[src/rtl/sub_array_pkg.sv]
// Shared types and helpers for the sub-array stream converters.
package sub_array_pkg;

  typedef enum logic [1:0] {
    StIdle,
    StSendTop,
    StSendBot
  } state_e;

  // Region select for the index generator.
  localparam logic RegionTop = 1'b0;
  localparam logic RegionBot = 1'b1;

  // Counter width that never collapses to zero bits.
  function automatic int unsigned clog2_min1(input int unsigned n);
    return (n <= 1) ? 1 : $clog2(n);
  endfunction

  // Element counts of the two regions, for a given geometry.
  function automatic int unsigned top_elems(input int unsigned sub_rows, input int unsigned cols);
    return sub_rows * cols;
  endfunction

  function automatic int unsigned bot_elems(input int unsigned rows, input int unsigned sub_rows,
                                            input int unsigned cols);
    return (rows - sub_rows) * cols;
  endfunction

endpackage

[src/rtl/sub_array_index_gen.sv]
// Row/col walker for one region: row is the fast (inner) counter wrapping at the region height,
// col is the slow (outer) counter wrapping at COLS.
module sub_array_index_gen
  import sub_array_pkg::*;
#(
  parameter int unsigned ROWS     = 8,
  parameter int unsigned COLS     = 8,
  parameter int unsigned SUB_ROWS = 4
) (
  input  logic                          clk,
  input  logic                          rst_n,
  input  logic                          step,
  input  logic                          clear,
  input  logic                          region,
  output logic [clog2_min1(ROWS)-1:0]   row,
  output logic [clog2_min1(COLS)-1:0]   col,
  output logic                          region_done
);

  localparam int unsigned RowW = clog2_min1(ROWS);
  localparam int unsigned ColW = clog2_min1(COLS);
  // Bottom height of zero only occurs when the bottom region is never entered.
  localparam int unsigned BotRows = (ROWS > SUB_ROWS) ? ROWS - SUB_ROWS : 1;

  logic [RowW-1:0] row_q, row_d, row_max;
  logic [ColW-1:0] col_q, col_d;
  logic            row_wrap, col_wrap;

  // Wrap detection and next counter values; clear wins over step.
  always_comb begin
    row_max  = (region == RegionBot) ? RowW'(BotRows - 1) : RowW'(SUB_ROWS - 1);
    row_wrap = (row_q == row_max);
    col_wrap = (col_q == ColW'(COLS - 1));
    row_d    = row_q;
    col_d    = col_q;
    if (clear) begin
      row_d = '0;
      col_d = '0;
    end else if (step) begin
      if (row_wrap) begin
        row_d = '0;
        col_d = col_wrap ? '0 : col_q + ColW'(1);
      end else begin
        row_d = row_q + RowW'(1);
      end
    end
  end

  // Counter registers.
  always_ff @(posedge clk) begin
    if (!rst_n) begin
      row_q <= '0;
      col_q <= '0;
    end else begin
      row_q <= row_d;
      col_q <= col_d;
    end
  end

  assign row         = row_q;
  assign col         = col_q;
  assign region_done = row_wrap && col_wrap;

endmodule

[src/rtl/convert_3d_sub_array_to_1d_stream.sv]
// Serializes a ROWS x COLS frame into single-element beats: top region (rows 0..SUB_ROWS-1)
// column by column, then the bottom region the same way. Frames chain with no bubble when a new
// frame is offered on the last beat.
// Optional feature macro: SUB_ARRAY_STREAM_FRAME_CNT_EN adds a 16-bit completed-frame counter.
module convert_3d_sub_array_to_1d_stream
  import sub_array_pkg::*;
#(
  parameter int unsigned BIT_WIDTH = 4,
  parameter int unsigned ROWS      = 8,
  parameter int unsigned COLS      = 8,
  parameter int unsigned SUB_ROWS  = 4
) (
  input  logic                 clk,
  input  logic                 rst_n,
  input  logic                 in_valid,
  output logic                 in_ready,
  input  logic [BIT_WIDTH-1:0] in [ROWS-1:0][COLS-1:0],
  output logic                 out_valid,
  input  logic                 out_ready,
  output logic [BIT_WIDTH-1:0] out_data,
  output logic                 out_last
`ifdef SUB_ARRAY_STREAM_FRAME_CNT_EN
  ,
  output logic [15:0]          frame_cnt
`endif
);

  localparam int unsigned RowW    = clog2_min1(ROWS);
  localparam int unsigned ColW    = clog2_min1(COLS);
  localparam bit          TopOnly = (SUB_ROWS == ROWS);

  if (SUB_ROWS < 1 || SUB_ROWS > ROWS) begin : g_bad_sub_rows
    $error("SUB_ROWS must lie in 1..ROWS");
  end

  state_e              state_q, state_d;
  logic [BIT_WIDTH-1:0] frame_q [ROWS-1:0][COLS-1:0];
  logic [BIT_WIDTH-1:0] frame_d [ROWS-1:0][COLS-1:0];
  logic                step, clear, region, region_done;
  logic                beat, last_beat, accept;
  logic [RowW-1:0]     row, abs_row;
  logic [ColW-1:0]     col;

  sub_array_index_gen #(
    .ROWS     (ROWS),
    .COLS     (COLS),
    .SUB_ROWS (SUB_ROWS)
  ) u_index_gen (
    .clk         (clk),
    .rst_n       (rst_n),
    .step        (step),
    .clear       (clear),
    .region      (region),
    .row         (row),
    .col         (col),
    .region_done (region_done)
  );

  // Handshakes, next state and counter control.
  always_comb begin
    state_d   = state_q;
    step      = 1'b0;
    clear     = 1'b0;
    region    = (state_q == StSendBot) ? RegionBot : RegionTop;
    out_valid = (state_q != StIdle);
    out_last  = region_done &&
                ((state_q == StSendBot) || ((state_q == StSendTop) && TopOnly));
    beat      = out_valid && out_ready;
    last_beat = beat && out_last;
    in_ready  = rst_n && ((state_q == StIdle) || last_beat);
    accept    = in_valid && in_ready;
    frame_d   = accept ? in : frame_q;
    unique case (state_q)
      StIdle: begin
        if (accept) begin
          state_d = StSendTop;
          clear   = 1'b1;
        end
      end
      StSendTop: begin
        if (beat) begin
          if (region_done) begin
            clear = 1'b1;
            if (TopOnly) state_d = accept ? StSendTop : StIdle;
            else         state_d = StSendBot;
          end else begin
            step = 1'b1;
          end
        end
      end
      StSendBot: begin
        if (beat) begin
          if (region_done) begin
            clear   = 1'b1;
            state_d = accept ? StSendTop : StIdle;
          end else begin
            step = 1'b1;
          end
        end
      end
      default: state_d = StIdle;
    endcase
  end

  // Output element mux; bottom rows are offset by the top height.
  always_comb begin
    abs_row  = (region == RegionBot) ? row + RowW'(SUB_ROWS) : row;
    out_data = out_valid ? frame_q[abs_row][col] : '0;
  end

  // State register.
  always_ff @(posedge clk) begin
    if (!rst_n) state_q <= StIdle;
    else        state_q <= state_d;
  end

  // Frame register: only loads on accept, so it is frozen for the whole frame.
  always_ff @(posedge clk) begin
    frame_q <= frame_d;
  end

`ifdef SUB_ARRAY_STREAM_FRAME_CNT_EN
  logic [15:0] frame_cnt_q, frame_cnt_d;

  // Count completed frames, wrapping naturally at 16 bits.
  always_comb begin
    frame_cnt_d = last_beat ? frame_cnt_q + 16'd1 : frame_cnt_q;
  end

  // Frame counter register.
  always_ff @(posedge clk) begin
    if (!rst_n) frame_cnt_q <= '0;
    else        frame_cnt_q <= frame_cnt_d;
  end

  assign frame_cnt = frame_cnt_q;
`endif

endmodule

[config.mk]
export PLATFORM = asap7
export DESIGN_NAME = convert_3d_sub_array_to_1d_stream
export DESIGN_NICKNAME = d
export VERILOG_FILES = /design/src/rtl/sub_array_pkg.sv /design/src/rtl/sub_array_index_gen.sv /design/src/rtl/convert_3d_sub_array_to_1d_stream.sv
export SDC_FILE = /design/constraint.sdc
export NUM_CORES = 1
export LEC_CHECK = 0
export ABC_AREA = 1
export BUFFER_PORTS_ARGS = -buffer_cell BUFx4_ASAP7_75t_R
export CORE_MARGIN = 1
export CORE_UTILIZATION = 35
export CORNER = TC
export CTS_CLUSTER_DIAMETER = 30
export DETAILED_ROUTE_END_ITERATION = 6
export PLACE_DENSITY_LB_ADDON = 0.2
export SYNTH_ARGS = -nofsm -noshare
export SYNTH_HDL_FRONTEND = slang
export SYNTH_SLANG_ARGS = --single-unit
[constraint.sdc]
# times in ps, capacitances in fF
create_clock -name clk -period 360 [get_ports clk]
set_input_delay 72 -clock clk [delete_from_list [all_inputs] [get_ports clk]]
set_output_delay 72 -clock clk [all_outputs]
set_load 10 [all_outputs]
==> out/results.txt, run 1 <==
Violated checks = setup timing
Clock slew at the register clock pins of the worst setup and hold paths = 16 ps
Diodes inserted = 0
Setup repair after global routing missed its margin = true
Largest incremental delay on the critical path = 88 ps
Synthesized netlist net count = 1742
Routed length on M3 = 2960 um
Data arrival time of the critical path = 392 ps
Fmax achieved = 2150 MHz
# fillers = 2889
Relative slew slack = 41.9%
Maximum clock insertion buffer count = 3
Endpoints failing hold = 0
Root Buffer Master = BUFx8_ASAP7_75t_R
Pin count of the biggest net entering global routing = 57
Critical Path Sink Type = output port
Hold-fix buffer count after cts = 0
Delay-heaviest family, CP = simple AND/OR/NAND/NOR gates
Crit Reg-Reg Endpoint = frame_q[120]
Max Slew Vio Count = 0
Placed wire-length estimate = 4450 um
Area of the placeable core = 608 um2
Setup Skew = 6.19 ps
Vertical extent of the die = 26.8 um
Post-route DRC violation count = 0
Number of I/O pins = 267
Sequential cell area fraction in the yosys report = 35.9%
Final clock period utilization by the worst path = 129%
Core Rows = 91
Buffers and inverters on the worst path = 3
Total Die Area = 716 um2
Worst Path Max Fanout = 13
Most area-consuming cells after synthesis = DFFHQNx1_ASAP7_75t_R 36%, NAND3x1_ASAP7_75t_R 20%, OAI21x1_ASAP7_75t_R 19%
Top-area cell type share of the netlist area = 35.9%
Number of nets in the layout = 2091
Hold_ws = 13.9 ps
Violation count after the first detailed-route iteration = 271
First-pass GRT wire length = 8140 um
Total of buffers placed on input and output ports = 266
CTS buffer count = 17
Routed wire length = 6090 um
Slew @ Worst Pin = 186 ps
Ratio of routed vias to standard cells = 7.35
Share of final-layout standard cells stronger than drive strength 1 = 32.2%
Setup slack on the worst flop-to-flop path = -36 ps
M4 WL = 365 um
Time the worst path needs with I/O delays and setup = 464 ps
Yosys top cell by area = DFFHQNx1_ASAP7_75t_R
Launch instance of the worst min-delay path = in[91]
Congestion Overflow GR = 0
Setup violators final = 259
CP cell instances = BUFx12f, BUFx12f, OR2x2, AOI21x1, NOR2x1, AOI21x1, AOI21x1, NAND2x1, NOR2x1, NOR2x2, BUFx6f
End point of the most critical hold path = frame_q[91]
Startpoint Class = flip-flop
Routed length per placed instance = 3.01 um
Total global routing track utilization = 9.33%
Required time at the endpoint of the critical path = 288 ps
Number of synthesis warnings = 1
Post-layout worst setup margin = -104 ps
Number of search-and-repair iterations in the first detailed-routing pass = 3
Classification of the worst-slack hold path = in -> reg
Number of instances in the synthesized netlist = 1482
M2 routed wirelength after detailed routing = 2550 um
Power density relative to cell area = 8970 mW/mm2
Number of distinct library cells after synthesis = 28
Worst vdd rail ir drop = 3650 uV
Combined area of all synthesized cells = 215 um2
Run status = complete, but fails checks
Initial standard-cell utilization of the core = 35.3%
P_leak = 275 nW
Clock tree from TritonCTS = done
CTS HTree Levels = 1
Vias in the first global route = 13622
Worst r2r path cells = 14
Final Power = 0.00258 W
Floorplan die width = 26.8 um
Source of the worst register-to-register timing path = u_index_gen.row[0]
Post-Route Utilization = 47.4%
Routed vias = 14871
Post-synthesis to final-layout area growth = 34.2%
Sink Count = 264
Clock latency at the later pin of the worst-skew pair = 84 ps
Crit path kind = reg -> out
Flip-flop and latch count after synthesis = 264
Final weighted congestion in routability-driven placement = 0.577
DRT antenna net count = 0
Mapped Avg Cell Area = 0.145 um2
Max_cap viols = 0
Most repeated library cell on the critical path = AOI21x1_ASAP7_75t_R
Slowest library cell on the worst path = DFFHQNx3_ASAP7_75t_R
Hold Path Depth = 3
==> worst min-delay path, cell delays in order <==
cell and delay (ps):
BUFx4_ASAP7_75t_R 23, NAND3x2_ASAP7_75t_R 11, OAI21x1_ASAP7_75t_R 7
==> cell type report <==
cell class                      instances  area [um2]  share of cell area (%)
Timing Repair Buffer                  456        62.6                    21.7
Multi-Input combinational cell        966         129                    44.8
Sequential cell                       264        77.0                    26.8
Timing Repair inverter                  6       0.933                   0.324
Clock inverter                          2       0.729                   0.253
Tap cell                              182        5.31                    1.84
Clock buffer                           26        6.75                    2.34
Inverter                              120        5.55                    1.93
==> sequential cells by signal (all words and copies together), names as in the netlist <==
name,cells
frame_q,256
u_index_gen.col,3
u_index_gen.row,3
state_q,2
==> per-layer routing <==
layer	GRT usage, %	part of all wire [%]	vias up
M4	2.15	6.0	186
M7	0	0	-
M6	0	0	0
M1	-	-	5689
M3	18.7	49	627
M5	2.17	3.5	0
M2	22.4	42	8369
==> worst max path at each step <==
stage / depth (start not counted) / slack, ps / startpoint / end
floorplan: 10 / 0.2 / u_index_gen.row[1] / out_data[0]
global placement: 10 / -19 / u_index_gen.row[0] / out_data[0]
finish: 11 / -104 / u_index_gen.row[0] / out_data[0]
global route: 11 / -119 / u_index_gen.row[0] / out_data[0]
CTS: 11 / -103 / u_index_gen.row[0] / out_data[2]
detailed placement: 10 / -22 / u_index_gen.row[1] / out_data[2]
==> what timing repair did <==
action                     4_1_cts  5_1_grt
gates resized for setup         48      273
setup buffers                    7       39
pin swaps                        4       32
setup endpoints to repair      177      247
hold endpoints to repair         0        0
cloned                           5       49
==> stage by stage <==
stage	setup TNS, ps	setup slack, ps	instances	instance area [um2]
2_1_floorplan	0	0.192	1482	215
3_3_place_gp	-1330	-19.3	1897	248
3_5_place_dp	-1001	-22.2	1897	248
4_1_cts	-537	-103	1937	259
5_1_grt	-9662	-119	2022	288
6_report	-6502	-104	2022	288
==> synthesized netlist by cell type <==
library cell          count
NAND2x1_ASAP7_75t_R      46
NAND3x1_ASAP7_75t_R     271
AOI22x1_ASAP7_75t_R      24
INVx3_ASAP7_75t_R         1
OR3x1_ASAP7_75t_R         6
NOR2x2_ASAP7_75t_R        1
OR2x2_ASAP7_75t_R        12
BUFx4f_ASAP7_75t_R       11
AND4x1_ASAP7_75t_R        1
AO21x1_ASAP7_75t_R       17
OA21x2_ASAP7_75t_R        1
BUFx2_ASAP7_75t_R        75
INVx2_ASAP7_75t_R         1
AND2x2_ASAP7_75t_R        7
NOR2x1_ASAP7_75t_R       93
OA211x2_ASAP7_75t_R       2
AOI221x1_ASAP7_75t_R      1
DFFHQNx1_ASAP7_75t_R    264
NAND2x2_ASAP7_75t_R       1
NOR3x1_ASAP7_75t_R        1
OAI22x1_ASAP7_75t_R       8
AOI21x1_ASAP7_75t_R     120
AOI211x1_ASAP7_75t_R      4
INVx1_ASAP7_75t_R       118
AND3x1_ASAP7_75t_R        2
BUFx6f_ASAP7_75t_R       17
BUFx3_ASAP7_75t_R        29
OAI21x1_ASAP7_75t_R     348
==> power by group <==
group	internal [W]	switching, W	leakage, nW
Sequential	0.00108	0.000129	60.7
Clock	0.000398	0.000317	10.8
Combinational	0.000318	0.000337	203
==> cell families (layout without fill, tap and decap cells) <==
family | after synthesis | in the layout | share of synthesized area (%)
simple gates | 441 | 441 | 27.3
compound gates | 525 | 525 | 28.9
flops | 264 | 264 | 35.9
buf+inv | 252 | 610 | 7.95
==> layout by cell type, fill, tap and decap left out, types with 8 or more instances in the layout <==
cell type / count
AO21x1_ASAP7_75t_R: 17
AOI21x1_ASAP7_75t_R: 120
AOI22x1_ASAP7_75t_R: 24
BUFx12f_ASAP7_75t_R: 77
BUFx16f_ASAP7_75t_R: 21
BUFx3_ASAP7_75t_R: 48
BUFx4_ASAP7_75t_R: 258
BUFx4f_ASAP7_75t_R: 10
BUFx6f_ASAP7_75t_R: 52
DFFHQNx1_ASAP7_75t_R: 262
INVx1_ASAP7_75t_R: 113
NAND2x1_ASAP7_75t_R: 45
NAND3x1_ASAP7_75t_R: 209
NAND3x2_ASAP7_75t_R: 62
NOR2x1_ASAP7_75t_R: 87
OAI21x1_ASAP7_75t_R: 348
OAI22x1_ASAP7_75t_R: 8
OR2x2_ASAP7_75t_R: 12
No activity file was read; power rests on OpenSTA's default activity.
==> run 2: changes to the inputs <==
--- a/config.mk
+++ b/config.mk
@@ -6,12 +6,12 @@
 export NUM_CORES = 1
 export LEC_CHECK = 0
 export ABC_AREA = 1
-export BUFFER_PORTS_ARGS = -buffer_cell BUFx4_ASAP7_75t_R
 export CORE_MARGIN = 1
 export CORE_UTILIZATION = 35
 export CORNER = TC
 export CTS_CLUSTER_DIAMETER = 30
 export DETAILED_ROUTE_END_ITERATION = 6
+export DONT_BUFFER_PORTS = 1
 export PLACE_DENSITY_LB_ADDON = 0.2
 export SYNTH_ARGS = -nofsm -noshare
 export SYNTH_HDL_FRONTEND = slang
==> run 2 against run 1 <==
Compared with the run above:
- the run ends with slew limit, setup timing unresolved
- first-iteration DRC count rose by 4.1%
- combinational power fell by 11%
- largest power group unchanged
- hold slack worse by 13 ps
- clock skew grew 4.9 ps
- non-clock buffer count is 7 lower
- wire length decreased by 4.7%
- fmax is 0.27% higher
- via count fell by 1.5%
==> out/results.txt, run 2 (same netlist as run 1, synthesis figures left out) <==
Clock slew at the register clock pins of the worst setup and hold paths = 18 ps (+2 ps)
Diodes inserted = 0 (unchanged)
Final weighted congestion in routability-driven placement = 0.577 (about the same)
M2 routed wirelength after detailed routing = 2410 um (-5.4%)
Max_cap viols = 0 (unchanged)
Startpoint of the worst setup timing path = u_index_gen.row[0]
Vertical extent of the die = 26.8 um (unchanged)
Floorplan die width = 26.8 um (unchanged)
Classification of the worst-slack hold path = in -> reg
Area of the placeable core = 608 um2 (unchanged)
Most flop-heavy register = frame_q
DRT antenna net count = 0 (unchanged)
Clock latency at the later pin of the worst-skew pair = 90 ps (+5 ps)
Source of the worst register-to-register timing path = u_index_gen.row[0]
CP cell instances = BUFx12f, BUFx6f, NOR2x1, OAI21x1, NAND3x1, AOI21x1, NAND2x1, OAI21x1, NOR2x2
Power density relative to cell area = 9220 mW/mm2 (+2.8%)
First-pass GRT wire length = 8080 um (-0.80%)
Post-synthesis to final-layout area growth = 25.1%
Final clock period utilization by the worst path = 129% (-0.35 points)
TNS Setup = -6942 ps (-440 ps)
Crit path kind = reg -> out
Most frequent standard cell in the layout excluding fill and tap cells = OAI21x1_ASAP7_75t_R
Setup repair after global routing missed its margin = true
Share of final-layout standard cells stronger than drive strength 1 = 28.7% (-3.5 points)
Critical Path Sink Type = output port
Number of I/O pins = 267 (unchanged)
P_leak = 247 nW (-10%)
M4 WL = 351 um (-3.8%)
Worst Path Max Fanout = 17 (+4)
Clock tree from TritonCTS = done
Ratio of routed vias to standard cells = 7.28 (-1.1%)
Root Buffer Master = BUFx8_ASAP7_75t_R
Setup slack on the worst flop-to-flop path = -37 ps (-2 ps)
Data arrival time of the critical path = 391 ps (about the same)
Maximum clock insertion buffer count = 3 (unchanged)
Worst setup path endpoint = out_data[1]
Initial standard-cell utilization of the core = 35.3% (unchanged)
Total of buffers placed on input and output ports = 0 (-100%)
Violated checks = slew limit, setup timing
CTS buffer count = 17 (unchanged)
Flip-flop count of the largest register, all copies and words added = 256 (unchanged)
Total Die Area = 716 um2 (unchanged)
Core Rows = 91 (unchanged)
Routed vias = 14645 (-1.5%)
Number of nets in the layout = 2081 (-0.48%)
Top library cells by usage in the layout, fill and taps aside = 348 x OAI21x1_ASAP7_75t_R, 266 x NAND3x1_ASAP7_75t_R, 264 x BUFx2_ASAP7_75t_R, 262 x DFFHQNx1_ASAP7_75t_R, 120 x AOI21x1_ASAP7_75t_R
Fmax achieved = 2160 MHz (+0.27%)
Total global routing track utilization = 9.27% (-0.059 points)
Placed wire-length estimate = 4330 um (-2.6%)
Time the worst path needs with I/O delays and setup = 463 ps (-1.26 ps)
Slew @ Worst Pin = 335 ps (+149 ps)
Post-route DRC violation count = 0 (unchanged)
Hold_ws = 0.934 ps (-12.9 ps)
Post-layout worst setup margin = -103 ps (+1.26 ps)
Worst vdd rail ir drop = 3280 uV (-10%)
Startpoint Class = flip-flop
Sink Count = 264 (unchanged)
Number of search-and-repair iterations in the first detailed-routing pass = 6 (+3)
Crit Reg-Reg Endpoint = frame_q[152]
Run status = complete, but fails checks
Relative slew slack = -4.69% (-47 points)
Setup violators final = 262 (+1.2%)
Congestion Overflow GR = 0 (unchanged)
CTS HTree Levels = 1 (unchanged)
Endpoints failing hold = 0 (unchanged)
Slowest library cell on the worst path = DFFHQNx3_ASAP7_75t_R
Required time at the endpoint of the critical path = 288 ps (about the same)
Routed wire length = 5810 um (-4.7%)
Violation count after the first detailed-route iteration = 282 (+4.1%)
Most repeated library cell on the critical path = OAI21x1_ASAP7_75t_R
Setup Skew = 11.1 ps (+4.87 ps)
Routed length on M3 = 2790 um (-5.6%)
Pin count of the biggest net entering global routing = 89 (+56%)
Vias in the first global route = 13609 (-0.095%)
Final Power = 0.00247 W (-4.2%)
Worst r2r path cells = 14 (unchanged)
Max Slew Vio Count = 19 (+19)
Routed length per placed instance = 2.88 um (-4.3%)
Largest incremental delay on the critical path = 90 ps (+2 ps)
## run 2: how the worst min path moves through the flow
stage                  from      endpoint  slack [ps]  depth (start not counted)
2_1_floorplan  frame_q[108]  frame_q[108]          49                          1
5_1_grt            in_valid  frame_q[187]         0.9                          2
6_report           in_valid  frame_q[187]         0.9                          2
3_3_place_gp   frame_q[152]  frame_q[152]          51                          1
4_1_cts            in_valid   frame_q[37]         0.4                          2
3_5_place_dp   frame_q[153]  frame_q[153]          52                          1
## run 2: per-layer routing
metal	track usage, %	up-vias	part of all wire [%]
M1	-	5722	-
M2	22.1	8115	42
M3	18.6	613	48
M4	2.15	193	6.0
M5	2.26	2	4.2
M6	0	0	0
M7	0	-	0
## run 2: cell type report
class | count | area, um2
clock inverters | 6 | 0.802
repair inverters | 3 | 0.321
flip-flops and latches | 264 | 77.0
inverters | 120 | 5.50
fillers | 2772 | 339
well taps | 182 | 5.31
multi-input cells | 966 | 122
repair buffers | 449 | 51.8
clock buffers | 23 | 6.02
## run 2: through the flow
step / cell area [um2] / worst slack (ps) / utilization, % / std cells
2_1_floorplan: 215 / 0.192 / - / 1482
5_1_grt: 268 / -118 / 44.2 / 2013
6_report: 268 / -103 / 44.2 / 2013
3_5_place_dp: 223 / -13.7 / 36.7 / 1638
4_1_cts: 254 / -103 / 41.8 / 1946
3_3_place_gp: 222 / -11.6 / 36.6 / 1636
## run 2: worst max-delay path, delay by kind of cell (launching register included)
| family | cells | cell delay (ps) |
|---|---|---|
| DFF | 1 | 90 |
| buffers and inverters | 2 | 61 |
| and+or+nand+nor | 4 | 94 |
| AOI/OAI and AO/OA | 3 | 48 |
## run 2: power by group
group / switching, W / total [W] / internal, W
registers: 0.000130 / 0.00121 / 0.00108
logic: 0.000303 / 0.000580 / 0.000277
clock network: 0.000322 / 0.000682 / 0.000359
total: 0.000755 / 0.00247 / 0.00172
## run 2: repair_timing
item                                    in CTS  in global routing
hold buffers                               261                  2
setup buffers                               11                 35
endpoints found under the setup margin      16                262
gates resized for setup                     47                 97
cloned                                       7                 33
hold endpoints to repair                   257                 11
pin swaps                                   10                  4
==> run 3: changes to the inputs <==
--- a/config.mk
+++ b/config.mk
@@ -6,13 +6,13 @@
 export NUM_CORES = 1
 export LEC_CHECK = 0
 export ABC_AREA = 1
-export CORE_MARGIN = 1
+export CORE_MARGIN = 3
 export CORE_UTILIZATION = 35
 export CORNER = TC
 export CTS_CLUSTER_DIAMETER = 30
 export DETAILED_ROUTE_END_ITERATION = 6
 export DONT_BUFFER_PORTS = 1
-export PLACE_DENSITY_LB_ADDON = 0.2
+export PLACE_DENSITY = 0.57
 export SYNTH_ARGS = -nofsm -noshare
 export SYNTH_HDL_FRONTEND = slang
 export SYNTH_SLANG_ARGS = --single-unit
==> run 3 against run 2 <==
Compared with the run above:
- the flow still finishes with violations (slew limit, setup timing)
- clock power grew 3.8%
- hold slack improved by 5.4 ps
- combinational power grew 6.4%
- setup slack lost 4.6 ps
- via count increased by 2.7%
- largest cell class unchanged
- critical path depth grew 1
- non-clock buffer count decreased by 17
- largest power group unchanged
- cell area increased by 2.7%
- first-iteration DRC count rose by 12%
- global-route usage shrank 1.4 points
- clock skew down 2.1 ps
==> out/results.txt, run 3 (same netlist as run 1, synthesis figures left out) <==
Top library cells by usage in the layout, fill and taps aside = 348 x OAI21x1_ASAP7_75t_R, 263 x BUFx2_ASAP7_75t_R, 262 x DFFHQNx1_ASAP7_75t_R, 229 x NAND3x1_ASAP7_75t_R, 120 x AOI21x1_ASAP7_75t_R
Routed wire length = 6700 um (+15%)
Required time at the endpoint of the critical path = 288 ps (about the same)
Worst Path Max Fanout = 16 (-1)
Routed length per placed instance = 3.35 um (+16%)
Number of nets in the layout = 2068 (-0.62%)
Clock latency at the later pin of the worst-skew pair = 88 ps (-2 ps)
Slowest library cell on the worst path = DFFHQNx3_ASAP7_75t_R
Number of search-and-repair iterations in the first detailed-routing pass = 4 (-2)
Worst r2r path cells = 14 (unchanged)
Endpoints failing hold = 0 (unchanged)
Initial standard-cell utilization of the core = 35.7% (+0.39 points)
Clock slew at the register clock pins of the worst setup and hold paths = 17 ps (about the same)
Max_cap viols = 0 (unchanged)
Critical Path Sink Type = output port
Startpoint Class = flip-flop
Logic depth of the worst setup path including buffers = 10 (+1)
Congestion Overflow GR = 0 (unchanged)
Area of the placeable core = 601 um2 (-1.1%)
Most repeated library cell on the critical path = OAI21x1_ASAP7_75t_R
Slew @ Worst Pin = 420 ps (+85.1 ps)
Power density relative to cell area = 9200 mW/mm2 (-0.20%)
Largest incremental delay on the critical path = 92 ps (+2 ps)
First-pass GRT wire length = 9080 um (+12%)
Vertical extent of the die = 30.8 um (+15%)
Final clock period utilization by the worst path = 130% (+1.3 points)
Delay-heaviest family, CP = flip-flops
Data arrival time of the critical path = 395 ps (+5 ps)
Pin count of the biggest net entering global routing = 259 (+190%)
Most flop-heavy register = frame_q
Fmax achieved = 2140 MHz (-0.99%)
Total global routing track utilization = 7.92% (-1.4 points)
# placed instances = 1619 (-1.2%)
Launch instance of the worst min-delay path = in[103]
Buffers and inverters on the worst path = 3 (+1)
CTS HTree Levels = 1 (unchanged)
Clock tree from TritonCTS = done
Run status = complete, but fails checks
Violation count after the first detailed-route iteration = 317 (+12%)
Post-route DRC violation count = 0 (unchanged)
Number of I/O pins = 267 (unchanged)
P_leak = 258 nW (+4.7%)
Core Rows = 90 (-1.1%)
Violated checks = slew limit, setup timing
Flip-flop count of the largest register, all copies and words added = 256 (unchanged)
Time the worst path needs with I/O delays and setup = 467 ps (+4.64 ps)
Source of the worst register-to-register timing path = u_index_gen.row[0]
Most frequent standard cell in the layout excluding fill and tap cells = OAI21x1_ASAP7_75t_R
Post-synthesis to final-layout area growth = 28.5%
Max Slew Vio Count = 50 (+31)
Placed wire-length estimate = 4830 um (+12%)
Hold Path Depth = 3 (+1)
Relative slew slack = -31.3% (-27 points)
Classification of the worst-slack hold path = in -> reg
Diodes inserted = 0 (unchanged)
End point of the most critical hold path = frame_q[103]
Post-Route Utilization = 45.9% (+1.7 points)
Setup violators final = 263 (+0.38%)
Total of buffers placed on input and output ports = 0 (unchanged)
Ratio of routed vias to standard cells = 7.53 (+3.5%)
Root Buffer Master = BUFx8_ASAP7_75t_R
Crit Reg-Reg Endpoint = frame_q[29]
CP cell instances = BUFx6f, BUFx12f, BUFx12f, NOR2x1, OAI21x1, AOI21x1, OAI21x1, AOI21x1, OAI21x1, NOR2x2
Finished layout cell area = 276 um2 (+2.7%)
Post-layout worst setup margin = -107 ps (-4.64 ps)
Setup repair after global routing missed its margin = true
Maximum clock insertion buffer count = 3 (unchanged)
DP Area = 220 um2 (-1.6%)
Vias in the first global route = 13935 (+2.4%)
Sink Count = 264 (unchanged)
DRT antenna net count = 0 (unchanged)
Worst vdd rail ir drop = 3860 uV (+18%)
Share of final-layout standard cells stronger than drive strength 1 = 30.4% (+1.7 points)
CTS buffer count = 17 (unchanged)
Final weighted congestion in routability-driven placement = 0.574 (-0.55%)
Setup slack on the worst flop-to-flop path = -48 ps (-11 ps)
Crit path kind = reg -> out
Total Die Area = 946 um2 (+32%)
Setup Skew = 8.95 ps (-2.10 ps)
Routed vias = 15042 (+2.7%)
Floorplan die width = 30.8 um (+15%)
TNS Setup = -10546 ps (-3604 ps)
Number of non-filler instances in the completed layout = 1998 (-0.75%)
## run 3: area by class of cell
cell class              instances  area (um2)
well taps                     180        5.25
inverters                     120        5.54
multi-input cells             966         127
repair buffers                432        52.9
clock inverters                 3       0.539
repair inverters                7        1.15
flip-flops and latches        264        77.0
fillers                      2677         325
clock buffers                  26        6.60
## run 3: what timing repair did
action,CTS,global route
pin swaps,13,128
gates cloned,34,16
endpoints found under the setup margin,198,263
hold buffers,258,4
hold endpoints to repair,257,19
setup buffers,20,21
gates resized for setup,160,138
## run 3: worst min-delay path, delay by kind of cell
family / cells / cell delay [ps]
AOI/OAI and AO/OA: 1 / 7
buffers and inverters: 1 / 17
and+or+nand+nor: 1 / 10
## run 3: per-layer routing
metal | vias to the layer above | wire (um) | GRT usage (%)
M7 | - | 0 | 0
M6 | 0 | 0 | 0
M5 | 2 | 518 | 3.77
M4 | 220 | 585 | 2.98
M3 | 673 | 3100 | 15.0
M2 | 8485 | 2500 | 17.0
M1 | 5662 | - | -
## run 3: worst max-delay path by stage
stage,endpoint,slack (ps),startpoint
3_3_place_gp,out_data[0],-18,u_index_gen.row[0]
5_1_grt,out_data[0],-123,u_index_gen.row[0]
2_1_floorplan,out_data[0],0.2,u_index_gen.row[1]
4_1_cts,out_data[0],-110,u_index_gen.row[0]
3_5_place_dp,out_data[2],-16,u_index_gen.row[0]
6_report,out_data[0],-107,u_index_gen.row[0]
## run 3: power by group
| part | internal, W | switching, W |
|---|---|---|
| clock | 0.000386 | 0.000321 |
| combinational | 0.000284 | 0.000333 |
| sequential | 0.00108 | 0.000129 |
## run 3: per-stage QoR
stage,worst slack (ps),hold WS [ps],power [W]
after floorplan,0.192,49.2,0.00160
after global placement,-18.5,50.5,0.00164
after detailed placement,-16.5,50.8,0.00165
after CTS,-110,0.839,0.00246
after global routing,-123,3.65,0.00260
final,-107,6.33,0.00254
